This run uses the IHP SG13G2 PDK with a modified .lib file. The gates' delay, capacitance and power values were changed, so the results differ from those of the original IHP SG13G2. The other PDK files (.lef, .gds, wire RC) are unchanged.

File: config.mk
export PLATFORM = ihp-sg13g2
export DESIGN_NAME = fetch_unit
export DESIGN_NICKNAME = d
export VERILOG_FILES = /design/src/rtl/fetch_unit_pkg.sv /design/src/rtl/fetch_unit_btb.sv /design/src/rtl/fetch_unit.sv
export SDC_FILE = /design/constraint.sdc
export NUM_CORES = 2
export LEC_CHECK = 0
export ABC_AREA = 0
export BUFFER_PORTS_ARGS = -buffer_cell sg13g2_buf_2
export CAP_MARGIN = 0
export CELL_PAD_IN_SITES_DETAIL_PLACEMENT = 2
export CELL_PAD_IN_SITES_GLOBAL_PLACEMENT = 2
export CORE_MARGIN = 20
export CORE_UTILIZATION = 45
export DETAILED_ROUTE_END_ITERATION = 8
export GPL_ROUTABILITY_DRIVEN = 0
export LIB_FILES = /design/modified/sg13g2_stdcell_typ_1p20V_25C.lib
export PLACE_DENSITY_LB_ADDON = 0.05
export SLEW_MARGIN = 20
export SYNTH_ARGS = -nofsm -noshare
export SYNTH_HDL_FRONTEND = slang
export SYNTH_SLANG_ARGS = --single-unit
File: constraint.sdc
create_clock -name clock -period 2.6 [get_ports clock]
set_input_delay 0.13 -clock clock [delete_from_list [all_inputs] [get_ports clock]]
set_output_delay 0.13 -clock clock [all_outputs]
set_load 0.005 [all_outputs]
File: src/rtl/fetch_unit_pkg.sv
// fetch_pkg: shared definitions for the fetch unit and its branch target buffer.
//   ctr_t            2-bit saturating branch counter encoding
//   INSN_BYTES       fetch stride in bytes
//   DEFAULT_RESET_PC default PC loaded on reset
//   ctr_next()       saturating counter update
package fetch_pkg;

  typedef enum logic [1:0] {
    CTR_SNT = 2'b00,  // strongly not taken
    CTR_WNT = 2'b01,  // weakly not taken
    CTR_WT  = 2'b10,  // weakly taken
    CTR_ST  = 2'b11   // strongly taken
  } ctr_t;

  localparam int unsigned INSN_BYTES       = 4;
  localparam logic [31:0] DEFAULT_RESET_PC = 32'h0100_0000;

  function automatic ctr_t ctr_next(input ctr_t ctr, input logic taken);
    ctr_t n;
    n = ctr;
    if (taken) begin
      if (ctr != CTR_ST) n = ctr_t'(ctr + 2'b01);
    end else begin
      if (ctr != CTR_SNT) n = ctr_t'(ctr - 2'b01);
    end
    return n;
  endfunction

endpackage

File: src/rtl/fetch_unit_btb.sv
// btb: direct-mapped branch target buffer with 2-bit saturating counters.
// All addresses are word addresses (byte address bits [XLEN-1:2]).
//   clock, reset      posedge clock, synchronous active-high reset
//   lookup_wpc        word PC being fetched
//   lookup_hit        valid entry with matching tag
//   lookup_taken      hit and counter predicts taken
//   lookup_target     stored word target of the indexed entry
//   update_valid      a resolved control instruction trains the table
//   update_wpc        word PC of the resolved instruction
//   update_target     resolved word target
//   update_taken      resolved direction
module btb
  import fetch_pkg::*;
#(
  parameter int unsigned XLEN        = 32,
  parameter int unsigned BTB_ENTRIES = 16,
  parameter logic [1:0]  CTR_INIT    = 2'b01
) (
  input  logic            clock,
  input  logic            reset,
  input  logic [XLEN-3:0] lookup_wpc,
  output logic            lookup_hit,
  output logic            lookup_taken,
  output logic [XLEN-3:0] lookup_target,
  input  logic            update_valid,
  input  logic [XLEN-3:0] update_wpc,
  input  logic [XLEN-3:0] update_target,
  input  logic            update_taken
);

  localparam int unsigned IDX   = $clog2(BTB_ENTRIES);
  localparam int unsigned TAG_W = XLEN - 2 - IDX;

  logic             valid_q  [BTB_ENTRIES];
  logic [TAG_W-1:0] tag_q    [BTB_ENTRIES];
  logic [XLEN-3:0]  target_q [BTB_ENTRIES];
  ctr_t             ctr_q    [BTB_ENTRIES];

  logic [IDX-1:0]   l_idx, u_idx;
  logic [TAG_W-1:0] l_tag, u_tag;
  logic             u_hit;

  assign l_idx = lookup_wpc[IDX-1:0];
  assign l_tag = lookup_wpc[XLEN-3:IDX];
  assign u_idx = update_wpc[IDX-1:0];
  assign u_tag = update_wpc[XLEN-3:IDX];

  // Lookup reads the registered table only, so a same-cycle update is not visible.
  always_comb begin
    lookup_hit    = valid_q[l_idx] && (tag_q[l_idx] == l_tag);
    lookup_taken  = lookup_hit && ctr_q[l_idx][1];
    lookup_target = target_q[l_idx];
    u_hit         = valid_q[u_idx] && (tag_q[u_idx] == u_tag);
  end

  always_ff @(posedge clock) begin
    if (reset) begin
      for (int unsigned i = 0; i < BTB_ENTRIES; i++) begin
        valid_q[i]  <= 1'b0;
        tag_q[i]    <= '0;
        target_q[i] <= '0;
        ctr_q[i]    <= ctr_t'(CTR_INIT);
      end
    end else if (update_valid) begin
      if (u_hit) begin
        ctr_q[u_idx] <= ctr_next(ctr_q[u_idx], update_taken);
        if (update_taken) target_q[u_idx] <= update_target;
      end else if (update_taken) begin
        // Allocation overwrites whatever entry lives at this index.
        valid_q[u_idx]  <= 1'b1;
        tag_q[u_idx]    <= u_tag;
        target_q[u_idx] <= update_target;
        ctr_q[u_idx]    <= CTR_WT;
      end
    end
  end

endmodule

File: src/rtl/fetch_unit.sv
// fetch_unit: fetch PC generation with stall, execute redirect, flush and
// BTB-based next-PC prediction.
//   clock, reset        posedge clock, synchronous active-high reset
//   stall               hold pc_f
//   redirect_valid/pc   execute-stage correction, overrides stall
//   update_*            BTB training from the execute stage
//   pc_f                fetch PC to imemory (always word aligned)
//   pred_taken_f        prediction applied to pc_f
//   pred_target_f       predicted next PC (pc_f+4 when not taken)
//   flush               squash fetch/decode registers on redirect
module fetch_unit
  import fetch_pkg::*;
#(
  parameter int unsigned      XLEN        = 32,
  parameter logic [XLEN-1:0]  RESET_PC    = XLEN'(DEFAULT_RESET_PC),
  parameter int unsigned      BTB_ENTRIES = 16,
  parameter logic [1:0]       CTR_INIT    = 2'b01
) (
  input  logic            clock,
  input  logic            reset,
  input  logic            stall,
  input  logic            redirect_valid,
  input  logic [XLEN-1:0] redirect_pc,
  input  logic            update_valid,
  input  logic [XLEN-1:0] update_pc,
  input  logic [XLEN-1:0] update_target,
  input  logic            update_taken,
  output logic [XLEN-1:0] pc_f,
  output logic            pred_taken_f,
  output logic [XLEN-1:0] pred_target_f,
  output logic            flush
);

  logic [XLEN-1:2] pc_q;
  logic [XLEN-1:0] pc_plus4;
  logic            btb_hit;
  logic            btb_taken;
  logic [XLEN-3:0] btb_target;
  logic            unused_bits;

  // Only the word address is stored, so pc_f[1:0] is structurally zero.
  assign pc_f     = {pc_q, 2'b00};
  assign pc_plus4 = pc_f + XLEN'(INSN_BYTES);

  btb #(
    .XLEN        (XLEN),
    .BTB_ENTRIES (BTB_ENTRIES),
    .CTR_INIT    (CTR_INIT)
  ) u_btb (
    .clock         (clock),
    .reset         (reset),
    .lookup_wpc    (pc_q),
    .lookup_hit    (btb_hit),
    .lookup_taken  (btb_taken),
    .lookup_target (btb_target),
    .update_valid  (update_valid),
    .update_wpc    (update_pc[XLEN-1:2]),
    .update_target (update_target[XLEN-1:2]),
    .update_taken  (update_taken)
  );

  // Prediction is masked during reset because the table still holds old training.
  assign pred_taken_f  = btb_taken && !reset;
  assign pred_target_f = pred_taken_f ? {btb_target, 2'b00} : pc_plus4;
  assign flush         = redirect_valid && !reset;

  assign unused_bits = ^{redirect_pc[1:0], update_pc[1:0], update_target[1:0], btb_hit};

  always_ff @(posedge clock) begin
    if (reset)               pc_q <= RESET_PC[XLEN-1:2];
    else if (redirect_valid) pc_q <= redirect_pc[XLEN-1:2];
    else if (!stall)         pc_q <= pred_target_f[XLEN-1:2];
  end

endmodule

File: ihp-sg13g2_excerpts/config.mk
# Some lines of ihp-sg13g2/config.mk
# A value set with ?= is a default, which the design's own settings replace.
export DONT_USE_CELLS += \
sg13g2_lgcp_1 \
sg13g2_sighold \
sg13g2_slgcp_1 \
sg13g2_dfrbp_2
export CORE_MARGIN ?= 17.5
export PLACE_DENSITY ?= 0.65
export MIN_ROUTING_LAYER    ?= Metal2
export MAX_ROUTING_LAYER    ?= Metal5
File: ihp-sg13g2_excerpts/tech.lef
# Some lines of ihp-sg13g2/lef/sg13g2_tech.lef
LAYER Metal2
  TYPE ROUTING ;
  DIRECTION VERTICAL ;
  PITCH 0.48 ;
  WIDTH 0.20 ;
END Metal2
LAYER Metal3
  TYPE ROUTING ;
  DIRECTION HORIZONTAL ;
  PITCH 0.42 ;
  WIDTH 0.20 ;
END Metal3
LAYER Metal4
  TYPE ROUTING ;
  DIRECTION VERTICAL ;
  PITCH 0.48 ;
  WIDTH 0.20 ;
END Metal4
LAYER Metal5
  TYPE ROUTING ;
  DIRECTION HORIZONTAL ;
  PITCH 0.42 ;
  WIDTH 0.20 ;
END Metal5
# Some lines of ihp-sg13g2/lef/sg13g2_stdcell.lef
SITE CoreSite
  CLASS CORE ;
  SIZE 0.48 BY 3.78 ;
END CoreSite
File: ihp-sg13g2_excerpts/setRC.tcl
# Some lines of ihp-sg13g2/setRC.tcl
# kohm/um and pF/um, for estimates until the routed wires are extracted.
set_layer_rc -layer Metal2 -resistance 2.53519E-03 -capacitance 1.69121E-04
set_layer_rc -layer Metal3 -resistance 1.54329E-03 -capacitance 1.82832E-04
set_layer_rc -layer Metal4 -resistance 6.31424E-04 -capacitance 1.66454E-04
set_layer_rc -layer Metal5 -resistance 6.84051E-04 -capacitance 8.57431E-05
set_wire_rc -signal -resistance 2.07259E-03 -capacitance 1.73072E-04
set_wire_rc -clock -resistance 2.48603E-03 -capacitance 1.44812E-04
File: ihp-sg13g2_excerpts/modified/cells.lib
/* modified .lib: these are not the original PDK's values */
/* An excerpt, not the whole library; the values are the modified ones that the flow read. Cells:
   for some kinds of gate, the type with the most total area after synthesis. Some cells of the
   worst setup path after synthesis are included. Some of that path's arcs have their delay table,
   with only the index points near the path's slews and loads. Where several tables fit an arc's
   edges, the slowest sets its delay; tables that set no delay on this path are left out. Further
   tables are examples, with their first few index points only. Everything else is left out. */
/* /design/modified/sg13g2_stdcell_typ_1p20V_25C.lib (modified) */
library (sg13g2_stdcell_typ_1p20V_25C) {
  delay_model : table_lookup;
  capacitive_load_unit (1,pf);
  leakage_power_unit : "1pW";
  time_unit : "1ns";
  voltage_unit : "1V";
  input_threshold_pct_fall : 50;
  input_threshold_pct_rise : 50;
  nom_voltage : 1.2;
  output_threshold_pct_fall : 50;
  output_threshold_pct_rise : 50;
  slew_lower_threshold_pct_fall : 20;
  slew_lower_threshold_pct_rise : 20;
  slew_upper_threshold_pct_fall : 80;
  slew_upper_threshold_pct_rise : 80;
  power_lut_template (POWER_7x7ds1) {
    variable_1 : input_transition_time;
    variable_2 : total_output_net_capacitance;
  }
  lu_table_template (TIMING_DELAY_7x7ds1) {
    variable_1 : input_net_transition;
    variable_2 : total_output_net_capacitance;
  }
  power_lut_template (passive_POWER_7x1ds1) {
    variable_1 : input_transition_time;
  }
  cell (sg13g2_a21o_1) {
    area : 12.7008;
    pin (X) {
      direction : "output";
      function : "((A1*A2)+B1)";
      timing () {
        related_pin : "A1";
        timing_sense : positive_unate;
        timing_type : combinational;
        when : "!B1";
        cell_fall (TIMING_DELAY_7x7ds1) {
          index_1 ("0.0186, 0.0966");
          index_2 ("0.001, 0.0234");
          values ( \
            "0.0892704, 0.151", \
            "0.118257, 0.180643" \
          );
        }
      }
    }
    pin (A1) {
      direction : "input";
      capacitance : 0.00282628;
    }
    pin (A2) {
      direction : "input";
      capacitance : 0.00291963;
    }
    pin (B1) {
      direction : "input";
      capacitance : 0.0027369;
    }
  }
  cell (sg13g2_a22oi_1) {
    area : 10.8486;
    cell_leakage_power : 66.6552;
    pin (Y) {
      direction : "output";
      function : "!((A1*A2)+(B1*B2))";
    }
    pin (A1) {
      direction : "input";
      capacitance : 0.00322775;
    }
    pin (A2) {
      direction : "input";
      capacitance : 0.00321952;
    }
    pin (B1) {
      direction : "input";
      capacitance : 0.00315938;
    }
    pin (B2) {
      direction : "input";
      capacitance : 0.00313601;
    }
  }
  cell (sg13g2_and2_1) {
    area : 9.072;
    cell_leakage_power : 116.969;
    pin (X) {
      direction : "output";
      function : "(A*B)";
    }
    pin (A) {
      direction : "input";
      capacitance : 0.00266969;
    }
    pin (B) {
      direction : "input";
      capacitance : 0.00266293;
    }
  }
  cell (sg13g2_and4_1) {
    area : 14.5152;
    pin (X) {
      direction : "output";
      function : "(A*B*C*D)";
      timing () {
        related_pin : "D";
        timing_sense : positive_unate;
        timing_type : combinational;
        cell_rise (TIMING_DELAY_7x7ds1) {
          index_1 ("0.0186, 0.0966, 0.174");
          index_2 ("0.001, 0.0234");
          values ( \
            "0.142462, 0.226965", \
            "0.170971, 0.255865", \
            "0.19191, 0.27787" \
          );
        }
      }
    }
    pin (A) {
      direction : "input";
      capacitance : 0.00248826;
    }
    pin (B) {
      direction : "input";
      capacitance : 0.00262058;
    }
    pin (C) {
      direction : "input";
      capacitance : 0.00261575;
    }
    pin (D) {
      direction : "input";
      capacitance : 0.00262411;
    }
  }
  cell (sg13g2_buf_1) {
    area : 7.2576;
    cell_leakage_power : 45.23;
    pin (X) {
      direction : "output";
      function : "A";
    }
    pin (A) {
      direction : "input";
      capacitance : 0.00244446;
    }
  }
  cell (sg13g2_buf_8) {
    area : 23.5872;
    pin (X) {
      direction : "output";
      function : "A";
      timing () {
        related_pin : "A";
        timing_sense : positive_unate;
        timing_type : combinational;
        cell_rise (TIMING_DELAY_7x7ds1) {
          index_1 ("0.0186, 0.0966, 0.174");
          index_2 ("0.001, 0.1872");
          values ( \
            "0.0525182, 0.120988", \
            "0.0880578, 0.157633", \
            "0.111179, 0.182601" \
          );
        }
      }
    }
    pin (A) {
      direction : "input";
      capacitance : 0.00925104;
    }
  }
  cell (sg13g2_dfrbpq_1) {
    area : 48.9888;
    cell_leakage_power : 336.941;
    pin (Q) {
      direction : "output";
      function : "IQ";
      timing () {
        related_pin : "CLK";
        timing_sense : non_unate;
        timing_type : rising_edge;
        cell_rise (TIMING_DELAY_7x7ds1) {
          index_1 ("0.0186, 0.0966");
          index_2 ("0.0234, 0.039, 0.0648");
          values ( \
            "0.208263, 0.24898, 0.316537", \
            "0.24412, 0.284946, 0.352167" \
          );
        }
      }
    }
    pin (CLK) {
      direction : "input";
      capacitance : 0.00318513;
      internal_power () {
        rise_power (passive_POWER_7x1ds1) {
          index_1 ("0.0186, 0.0966, 0.174");
          values ( \
            "0.0142504, 0.013752, 0.0137861" \
          );
        }
      }
    }
    pin (D) {
      direction : "input";
      capacitance : 0.00163256;
    }
    pin (RESET_B) {
      direction : "input";
      capacitance : 0.00584966;
    }
    ff (IQ,IQN) {
      clear : "RESET_B'";
      clocked_on : "CLK";
      next_state : "D";
    }
  }
  cell (sg13g2_inv_1) {
    area : 5.4432;
    cell_leakage_power : 26.4613;
    pin (Y) {
      direction : "output";
      function : "!(A)";
      timing () {
        related_pin : "A";
        timing_sense : negative_unate;
        timing_type : combinational;
        cell_rise (TIMING_DELAY_7x7ds1) {
          index_1 ("0.0186, 0.0966, 0.174");
          index_2 ("0.001, 0.0234, 0.039");
          values ( \
            "0.0168631, 0.0696155, 0.105072", \
            "0.0326634, 0.104451, 0.14132", \
            "0.0405566, 0.132045, 0.173214" \
          );
        }
      }
    }
    pin (A) {
      direction : "input";
      capacitance : 0.00318287;
    }
  }
  cell (sg13g2_mux2_2) {
    area : 19.9584;
    pin (X) {
      direction : "output";
      function : "(!S*A0)+(S*A1)";
      timing () {
        related_pin : "A1";
        timing_sense : positive_unate;
        timing_type : combinational;
        cell_fall (TIMING_DELAY_7x7ds1) {
          index_1 ("0.0186, 0.0966, 0.174");
          index_2 ("0.001, 0.0468");
          values ( \
            "0.141687, 0.248788", \
            "0.181863, 0.289386", \
            "0.215401, 0.325377" \
          );
        }
      }
    }
    pin (A0) {
      direction : "input";
      capacitance : 0.00307701;
    }
    pin (A1) {
      direction : "input";
      capacitance : 0.00319155;
    }
    pin (S) {
      direction : "input";
      capacitance : 0.00559682;
    }
  }
  cell (sg13g2_mux4_1) {
    area : 38.1024;
    cell_leakage_power : 185.99;
    pin (X) {
      direction : "output";
      function : "(A0*(!S0*!S1))+(A1*(S0*!S1))+(A2*(!S0*S1))+(A3*(S0*S1))";
      internal_power () {
        related_pin : "S1";
        rise_power (POWER_7x7ds1) {
          index_1 ("0.0186, 0.0966, 0.174");
          index_2 ("0.001, 0.0234, 0.039");
          values ( \
            "0.00669282, 0.0069621, 0.00700323", \
            "0.00695688, 0.00728304, 0.00730446", \
            "0.00720164, 0.00744833, 0.00751313" \
          );
        }
      }
    }
    pin (A0) {
      direction : "input";
      capacitance : 0.00308846;
    }
    pin (A1) {
      direction : "input";
      capacitance : 0.00306331;
    }
    pin (A2) {
      direction : "input";
      capacitance : 0.00308697;
    }
    pin (A3) {
      direction : "input";
      capacitance : 0.00315552;
    }
    pin (S0) {
      direction : "input";
      capacitance : 0.00915615;
    }
    pin (S1) {
      direction : "input";
      capacitance : 0.00557004;
    }
  }
  cell (sg13g2_nand2_1) {
    area : 7.2576;
    cell_leakage_power : 45.4975;
    pin (Y) {
      direction : "output";
      function : "!(A*B)";
      internal_power () {
        related_pin : "B";
        rise_power (POWER_7x7ds1) {
          index_1 ("0.0186, 0.0966");
          index_2 ("0.001, 0.0234");
          values ( \
            "0.00209078, 0.00224892", \
            "0.00192727, 0.00210301" \
          );
        }
      }
    }
    pin (A) {
      direction : "input";
      capacitance : 0.00303023;
    }
    pin (B) {
      direction : "input";
      capacitance : 0.00312703;
    }
  }
  cell (sg13g2_nand3_1) {
    area : 9.072;
    pin (Y) {
      direction : "output";
      function : "!(A*B*C)";
      timing () {
        related_pin : "C";
        timing_sense : negative_unate;
        timing_type : combinational;
        cell_fall (TIMING_DELAY_7x7ds1) {
          index_1 ("0.0186, 0.0966, 0.174");
          index_2 ("0.001, 0.0234");
          values ( \
            "0.0640092, 0.215615", \
            "0.09284, 0.250615", \
            "0.111876, 0.280205" \
          );
        }
      }
    }
    pin (A) {
      direction : "input";
      capacitance : 0.00302376;
    }
    pin (B) {
      direction : "input";
      capacitance : 0.00315996;
    }
    pin (C) {
      direction : "input";
      capacitance : 0.00312813;
    }
  }
  cell (sg13g2_nor2b_1) {
    area : 9.072;
    cell_leakage_power : 56.0109;
    pin (Y) {
      direction : "output";
      function : "!(A+!B_N)";
    }
    pin (A) {
      direction : "input";
      capacitance : 0.00380052;
    }
    pin (B_N) {
      direction : "input";
      capacitance : 0.00294571;
    }
  }
  cell (sg13g2_nor4_2) {
    area : 21.7728;
    pin (Y) {
      direction : "output";
      function : "!(A+B+C+D)";
      timing () {
        related_pin : "B";
        timing_sense : negative_unate;
        timing_type : combinational;
        cell_rise (TIMING_DELAY_7x7ds1) {
          index_1 ("0.0966, 0.174, 0.3294, 0.6408");
          index_2 ("0.001, 0.0468");
          values ( \
            "0.158126, 0.48949", \
            "0.177941, 0.51497", \
            "0.205242, 0.563288", \
            "0.238183, 0.649256" \
          );
        }
      }
    }
    pin (A) {
      direction : "input";
      capacitance : 0.00748654;
    }
    pin (B) {
      direction : "input";
      capacitance : 0.00743231;
    }
    pin (C) {
      direction : "input";
      capacitance : 0.00737368;
    }
    pin (D) {
      direction : "input";
      capacitance : 0.00719416;
    }
  }
  cell (sg13g2_o21ai_1) {
    area : 9.072;
    cell_leakage_power : 65.8528;
    pin (Y) {
      direction : "output";
      function : "!((A1+A2)*B1)";
      timing () {
        related_pin : "A1";
        timing_sense : negative_unate;
        timing_type : combinational;
        cell_rise (TIMING_DELAY_7x7ds1) {
          index_1 ("0.0186, 0.0966, 0.174");
          index_2 ("0.001, 0.0234, 0.039");
          values ( \
            "0.0554784, 0.18561, 0.274717", \
            "0.0791391, 0.212507, 0.301848", \
            "0.0945237, 0.235525, 0.325193" \
          );
        }
      }
    }
    pin (A1) {
      direction : "input";
      capacitance : 0.00482132;
    }
    pin (A2) {
      direction : "input";
      capacitance : 0.00477706;
    }
    pin (B1) {
      direction : "input";
      capacitance : 0.00458977;
    }
  }
  cell (sg13g2_or2_1) {
    area : 9.072;
    cell_leakage_power : 68.937;
    pin (X) {
      direction : "output";
      function : "(A+B)";
      timing () {
        related_pin : "A";
        timing_sense : positive_unate;
        timing_type : combinational;
        cell_rise (TIMING_DELAY_7x7ds1) {
          index_1 ("0.0186, 0.0966");
          index_2 ("0.001, 0.0234");
          values ( \
            "0.0704584, 0.152926", \
            "0.116913, 0.200035" \
          );
        }
      }
    }
    pin (A) {
      direction : "input";
      capacitance : 0.00293781;
    }
    pin (B) {
      direction : "input";
      capacitance : 0.00273357;
    }
  }
  cell (sg13g2_tiehi) {
    area : 7.2576;
    cell_leakage_power : 48.7755;
    pin (L_HI) {
      direction : "output";
      function : "1";
    }
  }
  cell (sg13g2_xnor2_1) {
    area : 14.5152;
    cell_leakage_power : 157.761;
    pin (Y) {
      direction : "output";
      function : "!(A^B)";
      timing () {
        related_pin : "B";
        timing_sense : positive_unate;
        timing_type : combinational;
        when : "A";
        cell_fall (TIMING_DELAY_7x7ds1) {
          index_1 ("0.0186, 0.0966");
          index_2 ("0.001, 0.0234");
          values ( \
            "0.0892055, 0.202356", \
            "0.128908, 0.24505" \
          );
        }
      }
    }
    pin (A) {
      direction : "input";
      capacitance : 0.00584666;
    }
    pin (B) {
      direction : "input";
      capacitance : 0.00529184;
    }
  }
}
# results with the modified .lib
# The excerpt's cells in the synthesized netlist
# synth_cells_by_type
cell	count	area_um2
dfrbpq_1	978	47911.0
mux4_1	336	12802.4
nand2_1	1044	7576.9
o21ai_1	742	6731.4
buf_1	408	2961.1
nor2b_1	271	2458.5
nand3_1	247	2240.8
buf_8	58	1368.1
xnor2_1	41	595.1
a22oi_1	49	531.6
a21o_1	32	406.4
inv_1	53	288.5
and2_1	31	281.2
or2_1	18	163.3
nor4_2	6	130.6
and4_1	6	87.1
mux2_2	1	20.0
tiehi	1	7.3
types not in the excerpt (24)	830	11822.6
total	5152	98384.0

# Cell delays on the worst setup path before layout
# No wires, ideal clock.
# synth_path_start
path_kind	register -> register
launch_clk_at_ns	0.0000
# synth_path_arcs
cell	pins	edges	in_slew_ns	fanout	load_cap_pF	cell_delay_ns	out_arrival_ns
dfrbpq_1	CLK to Q	rise to rise	0.0000	2	0.0237	0.2006	0.2006
buf_16	A to X	rise to rise	0.0982	5	0.0210	0.0922	0.2928
and4_1	D to X	rise to rise	0.0216	1	0.0094	0.1753	0.4681
buf_8	A to X	rise to rise	0.0645	3	0.0098	0.0767	0.5448
nand4_1	D to Y	rise to fall	0.0196	2	0.0126	0.1966	0.7413
nor4_2	C to Y	fall to rise	0.1950	2	0.0086	0.2186	0.9599
nand4_1	D to Y	rise to fall	0.1800	2	0.0127	0.2527	1.2126
nor4_2	B to Y	fall to rise	0.2006	2	0.0082	0.2359	1.4485
and2_2	B to X	rise to rise	0.1714	1	0.0094	0.1617	1.6102
buf_8	A to X	rise to rise	0.0424	3	0.0119	0.0674	1.6776
nand3_1	C to Y	rise to fall	0.0195	1	0.0053	0.0932	1.7708
xnor2_1	B to Y	fall to fall	0.0775	1	0.0032	0.1302	1.9011
mux2_2	A1 to X	fall to fall	0.0511	2	0.0078	0.1744	2.0755
a21o_1	A1 to X	fall to fall	0.0535	1	0.0016	0.1040	2.1795
# synth_path_end
arrival_time_ns	2.1795
required_ns	2.4881
slack_ns	0.3086

# results with the modified .lib
==> summary.txt <==
=================================================================================
Final routed wirelength across all metal layers                        323,000 um
Number of antenna-violating nets in the routed design                           0
Final hold vios                                                                 0
Design Power                                                              45.6 mW
Crit path max-delay family                                           buffers and inverters
Drt pass-1 iters                                                                5
# port buffers                                                                157
Final worst-path setup slack                                            -0.898 ns
Metal4 wire length                                                      21,600 um
CORE AREA                                                               0.215 mm2
Area of the die                                                         0.258 mm2
Time the worst path needs with I/O delays and setup                       3.50 ns
Metal3 wire len                                                        124,000 um
Seq/Total Area, Yosys                                                       48.7%
Total inserted antenna cells                                                    0
Seq cells post-synth                                                          978
Worst r2r path cells                                                           20
Setup repair after global routing missed its margin                           yes
Via Count                                                                  48,400
H-tree depth                                                                    5
Final worst clock skew                                                  0.0196 ns
Wire length of the first global-routing pass                           427,000 um
Ratio of routed vias to standard cells                                       6.74
Proportion of synthesized area in mux cells                                 20.6%
Wire per inst                                                             45.0 um
Areal power density over the cells                                     360 mW/mm2
Kind of end point of the critical path                               primary output
Fraction of the cycle the final worst path needs                             135%
Maximum single-stage delay on the critical path                           0.34 ns
Final net count                                                             7,277
Critical path data required time                                          2.47 ns
Final Core Density                                                          58.7%
Clock tree from TritonCTS                                                   built
Number of global-route vias before repair                                  48,500
Master cell of the clock root buffer                                       buf_16
Standard-cell rows                                                            122
CTS Buffer Depth                                                                4
Most instantiated flip-flop cell in the synthesis netlist                dfrbpq_1
Cell chain of the critical path                                      buf_8, buf_16, buf_1, buf_2, mux4_1, a22oi_1, nand2_1, buf_4, xnor2_1, a221oi_1, and3_1, nand4_1, buf_4, buf_16, buf_16, mux2_1, buf_2
Worst-skew pair later-pin latency                                         0.41 ns
Iteration-0 DRC Markers                                                     3,454
Average instance area after synthesis                                    19.1 um2
Chip width                                                                 508 um
Critical Path Start Type                                                     flop
Area of the mapped netlist                                             0.0984 mm2
Hold WC Path Type                                                    input pin to flop
Main combinational cell family by area after synthesis               multiplexers
Syn. warnings                                                                   1
Clock slew seen by the registers of the worst setup and hold paths        0.03 ns
Max frequency                                                             286 MHz
Failing checks                                                       max-fanout violations, negative setup slack
Simple-gate portion of the synthesized area                                 15.1%
Max-cap violations                                                              0
Maximum number of pins on one net before global-route repair                   17
Cells after synthesis                                                       5,152
Boundary pin count                                                            168
WL Metal2                                                              177,000 um
Cell occurring most often along the worst timing path                      buf_16
Number of buffer and inverter stages on the critical path                       9
Half-perimeter wire length after detailed placement                    217,000 um
Initial Util                                                                45.7%
Overall routing resource usage                                              14.5%
Critical path depth                                                            17
Fraction of final layout cells sized beyond drive strength 1                12.4%
Outcome                                                              finished, violations left
Rel. slew slack                                                             64.5%
Number of tap cells added at floorplan                                          0
Distinct cells, synth                                                          42
Leakage dissipation                                                       4790 nW
Instance count along the most critical hold path                                4
Max stage delay cell, worst path                                           mux4_1
CP max FO                                                                       6
Antenna violations before repair                                                3
Residual DRC count                                                              0
Grt ovf                                                                         0
Maximum resistive drop on vdd                                             19.0 mV
Signal arrival time at the worst endpoint                                 3.37 ns
Worst Max-Slew Pin Slew                                                  0.891 ns
Pins over their fanout limit                                                    1
Floorplan die height                                                       508 um
Share of the synthesized area in compound gates (AO/OA/AOI/OAI)             8.40%
Setup-violating endpoint count in the final report                            529
Layout Area Growth over Synthesis                                           28.5%
Total count of max-transition violations in the final report                    0
XOR/XNOR share of the synthesized area                                     0.929%
Cts bufs inserted                                                             172
Setup CP Type                                                        flop to primary output
Number of clock sinks                                                         978
=================================================================================
-- routing by layer --
layer / up-vias / part of all wire [%] / track usage [%]
Metal5: - / 0.066 / 0
Metal1: 22200 / - / -
Metal4: 19 / 6.7 / 0.882
Metal3: 1892 / 38 / 20.8
Metal2: 24300 / 55 / 38.2
-- logic make-up after synthesis --
kind of cell | after synthesis
AND/OR/NAND/NOR | 1832
flip-flops | 978
AO/OA/AOI/OAI | 882
multiplexers | 746
buffers and inverters | 649
XOR/XNOR | 63
other | 2
-- worst reg2reg max path: stages (launching register included) --
cell	delay (ns)
dfrbpq_2	0.24
buf_8	0.10
buf_16	0.07
buf_1	0.09
buf_2	0.18
mux4_1	0.34
a22oi_1	0.15
nand2_1	0.20
buf_4	0.12
xnor2_1	0.16
a221oi_1	0.22
and3_1	0.20
nand4_1	0.21
buf_4	0.17
buf_16	0.10
buf_1	0.11
buf_16	0.09
buf_16	0.06
and2_1	0.08
nor4_2	0.19
buf_1	0.12
-- path summary, 6_finish.rpt --
path	slack, ns	start	endpoint
worst min-delay path	0.1	redirect_pc[11]	pc_q[11]$_SDFFE_PP0P_
worst min register to register	0.28	u_btb.target_q[12][18]$_SDFFCE_PN0P_	u_btb.target_q[12][18]$_SDFFCE_PN0P_
worst max-delay path	-0.90	flop	pred_target_f[5]
worst max register to register	-0.73	flop	flop
-- synth_stat cells (2+ instances only) --
cell | n | area, um2
mux4_1 | 336 | 12800
inv_2 | 3 | 21.8
a22oi_1 | 49 | 532
a221oi_1 | 11 | 160
nor4_2 | 6 | 131
xnor2_1 | 41 | 595
nand3b_1 | 7 | 88.9
inv_1 | 53 | 288
nand4_1 | 26 | 283
nand3_1 | 247 | 2240
or3_1 | 3 | 38.1
nand2_2 | 10 | 109
buf_2 | 68 | 617
nor3_1 | 16 | 145
buf_1 | 408 | 2960
dfrbpq_1 | 978 | 47900
or2_1 | 18 | 163
o21ai_1 | 742 | 6730
and2_1 | 31 | 281
nor2b_1 | 271 | 2460
nor3_2 | 2 | 32.7
mux2_1 | 409 | 7420
nor2_1 | 82 | 595
buf_4 | 57 | 827
and3_1 | 5 | 63.5
nand2_1 | 1044 | 7580
a21oi_1 | 48 | 435
a21o_1 | 32 | 406
nand2b_1 | 40 | 363
buf_8 | 58 | 1370
xor2_1 | 22 | 319
nor4_1 | 11 | 120
buf_16 | 2 | 90.7
nor2_2 | 3 | 32.7
and4_1 | 6 | 87.1
-- stage by stage --
step                cells  hold WS (ns)  worst slack (ns)  area (um2)  setup TNS, ns
finish               7179        0.0966            -0.898      126000        -162.57
global route         7179      -0.00140             -1.13      126000        -236.62
CTS                  7099       0.00637            -0.745      124000         -37.01
detailed placement   6769         0.279             -1.04      112000        -472.41
global placement     6767         0.274            -0.518      112000        -213.96
floorplan            6132         0.265             0.309      105000              0
-- power breakdown --
| part | internal, mW | total, mW | switching [mW] |
|---|---|---|---|
| combinational | 1.36 | 3.04 | 1.68 |
| sequential | 26.5 | 26.6 | 0.106 |
| clock | 10.3 | 15.9 | 5.63 |
-- placed cells by master (no fill, tap or decap), types with 40 or more instances in the layout --
| cell type | instances |
|---|---|
| a21oi_1 | 44 |
| a22oi_1 | 49 |
| buf_1 | 772 |
| buf_16 | 278 |
| buf_2 | 314 |
| buf_4 | 57 |
| buf_8 | 146 |
| dfrbpq_1 | 961 |
| dlygate4sd3_1 | 73 |
| inv_1 | 52 |
| mux2_1 | 397 |
| mux4_1 | 336 |
| nand2_1 | 1032 |
| nand2b_1 | 40 |
| nand3_1 | 247 |
| nor2_1 | 75 |
| nor2b_1 | 271 |
| o21ai_1 | 742 |
| tiehi | 978 |
| xnor2_1 | 41 |
-- flip-flops by register name, indices dropped and copies added, names as in the netlist, named ones only --
| name | cells |
|---|---|
| u_btb.target_q | 480 |
| u_btb.valid_q | 16 |
| pc_q | 30 |
| u_btb.tag_q | 416 |
| u_btb.ctr_q | 32 |
-- repair_timing --
item	CTS	global route
setup buffers	82	88
hold buffers	73	0
hold endpoints to repair	264	0
endpoints found under the setup margin	529	527
gates resized for setup	178	146
pin swaps	46	46
-- area by class of cell --
class	count	area (um2)
fill	12100	89000
sequential	978	47900
multi-input combinational	3523	44500
timing repair buffer	1462	18500
clock buffer	178	8070
tie	982	7130
inverter	56	323
Power figures use the tool's default switching activity.
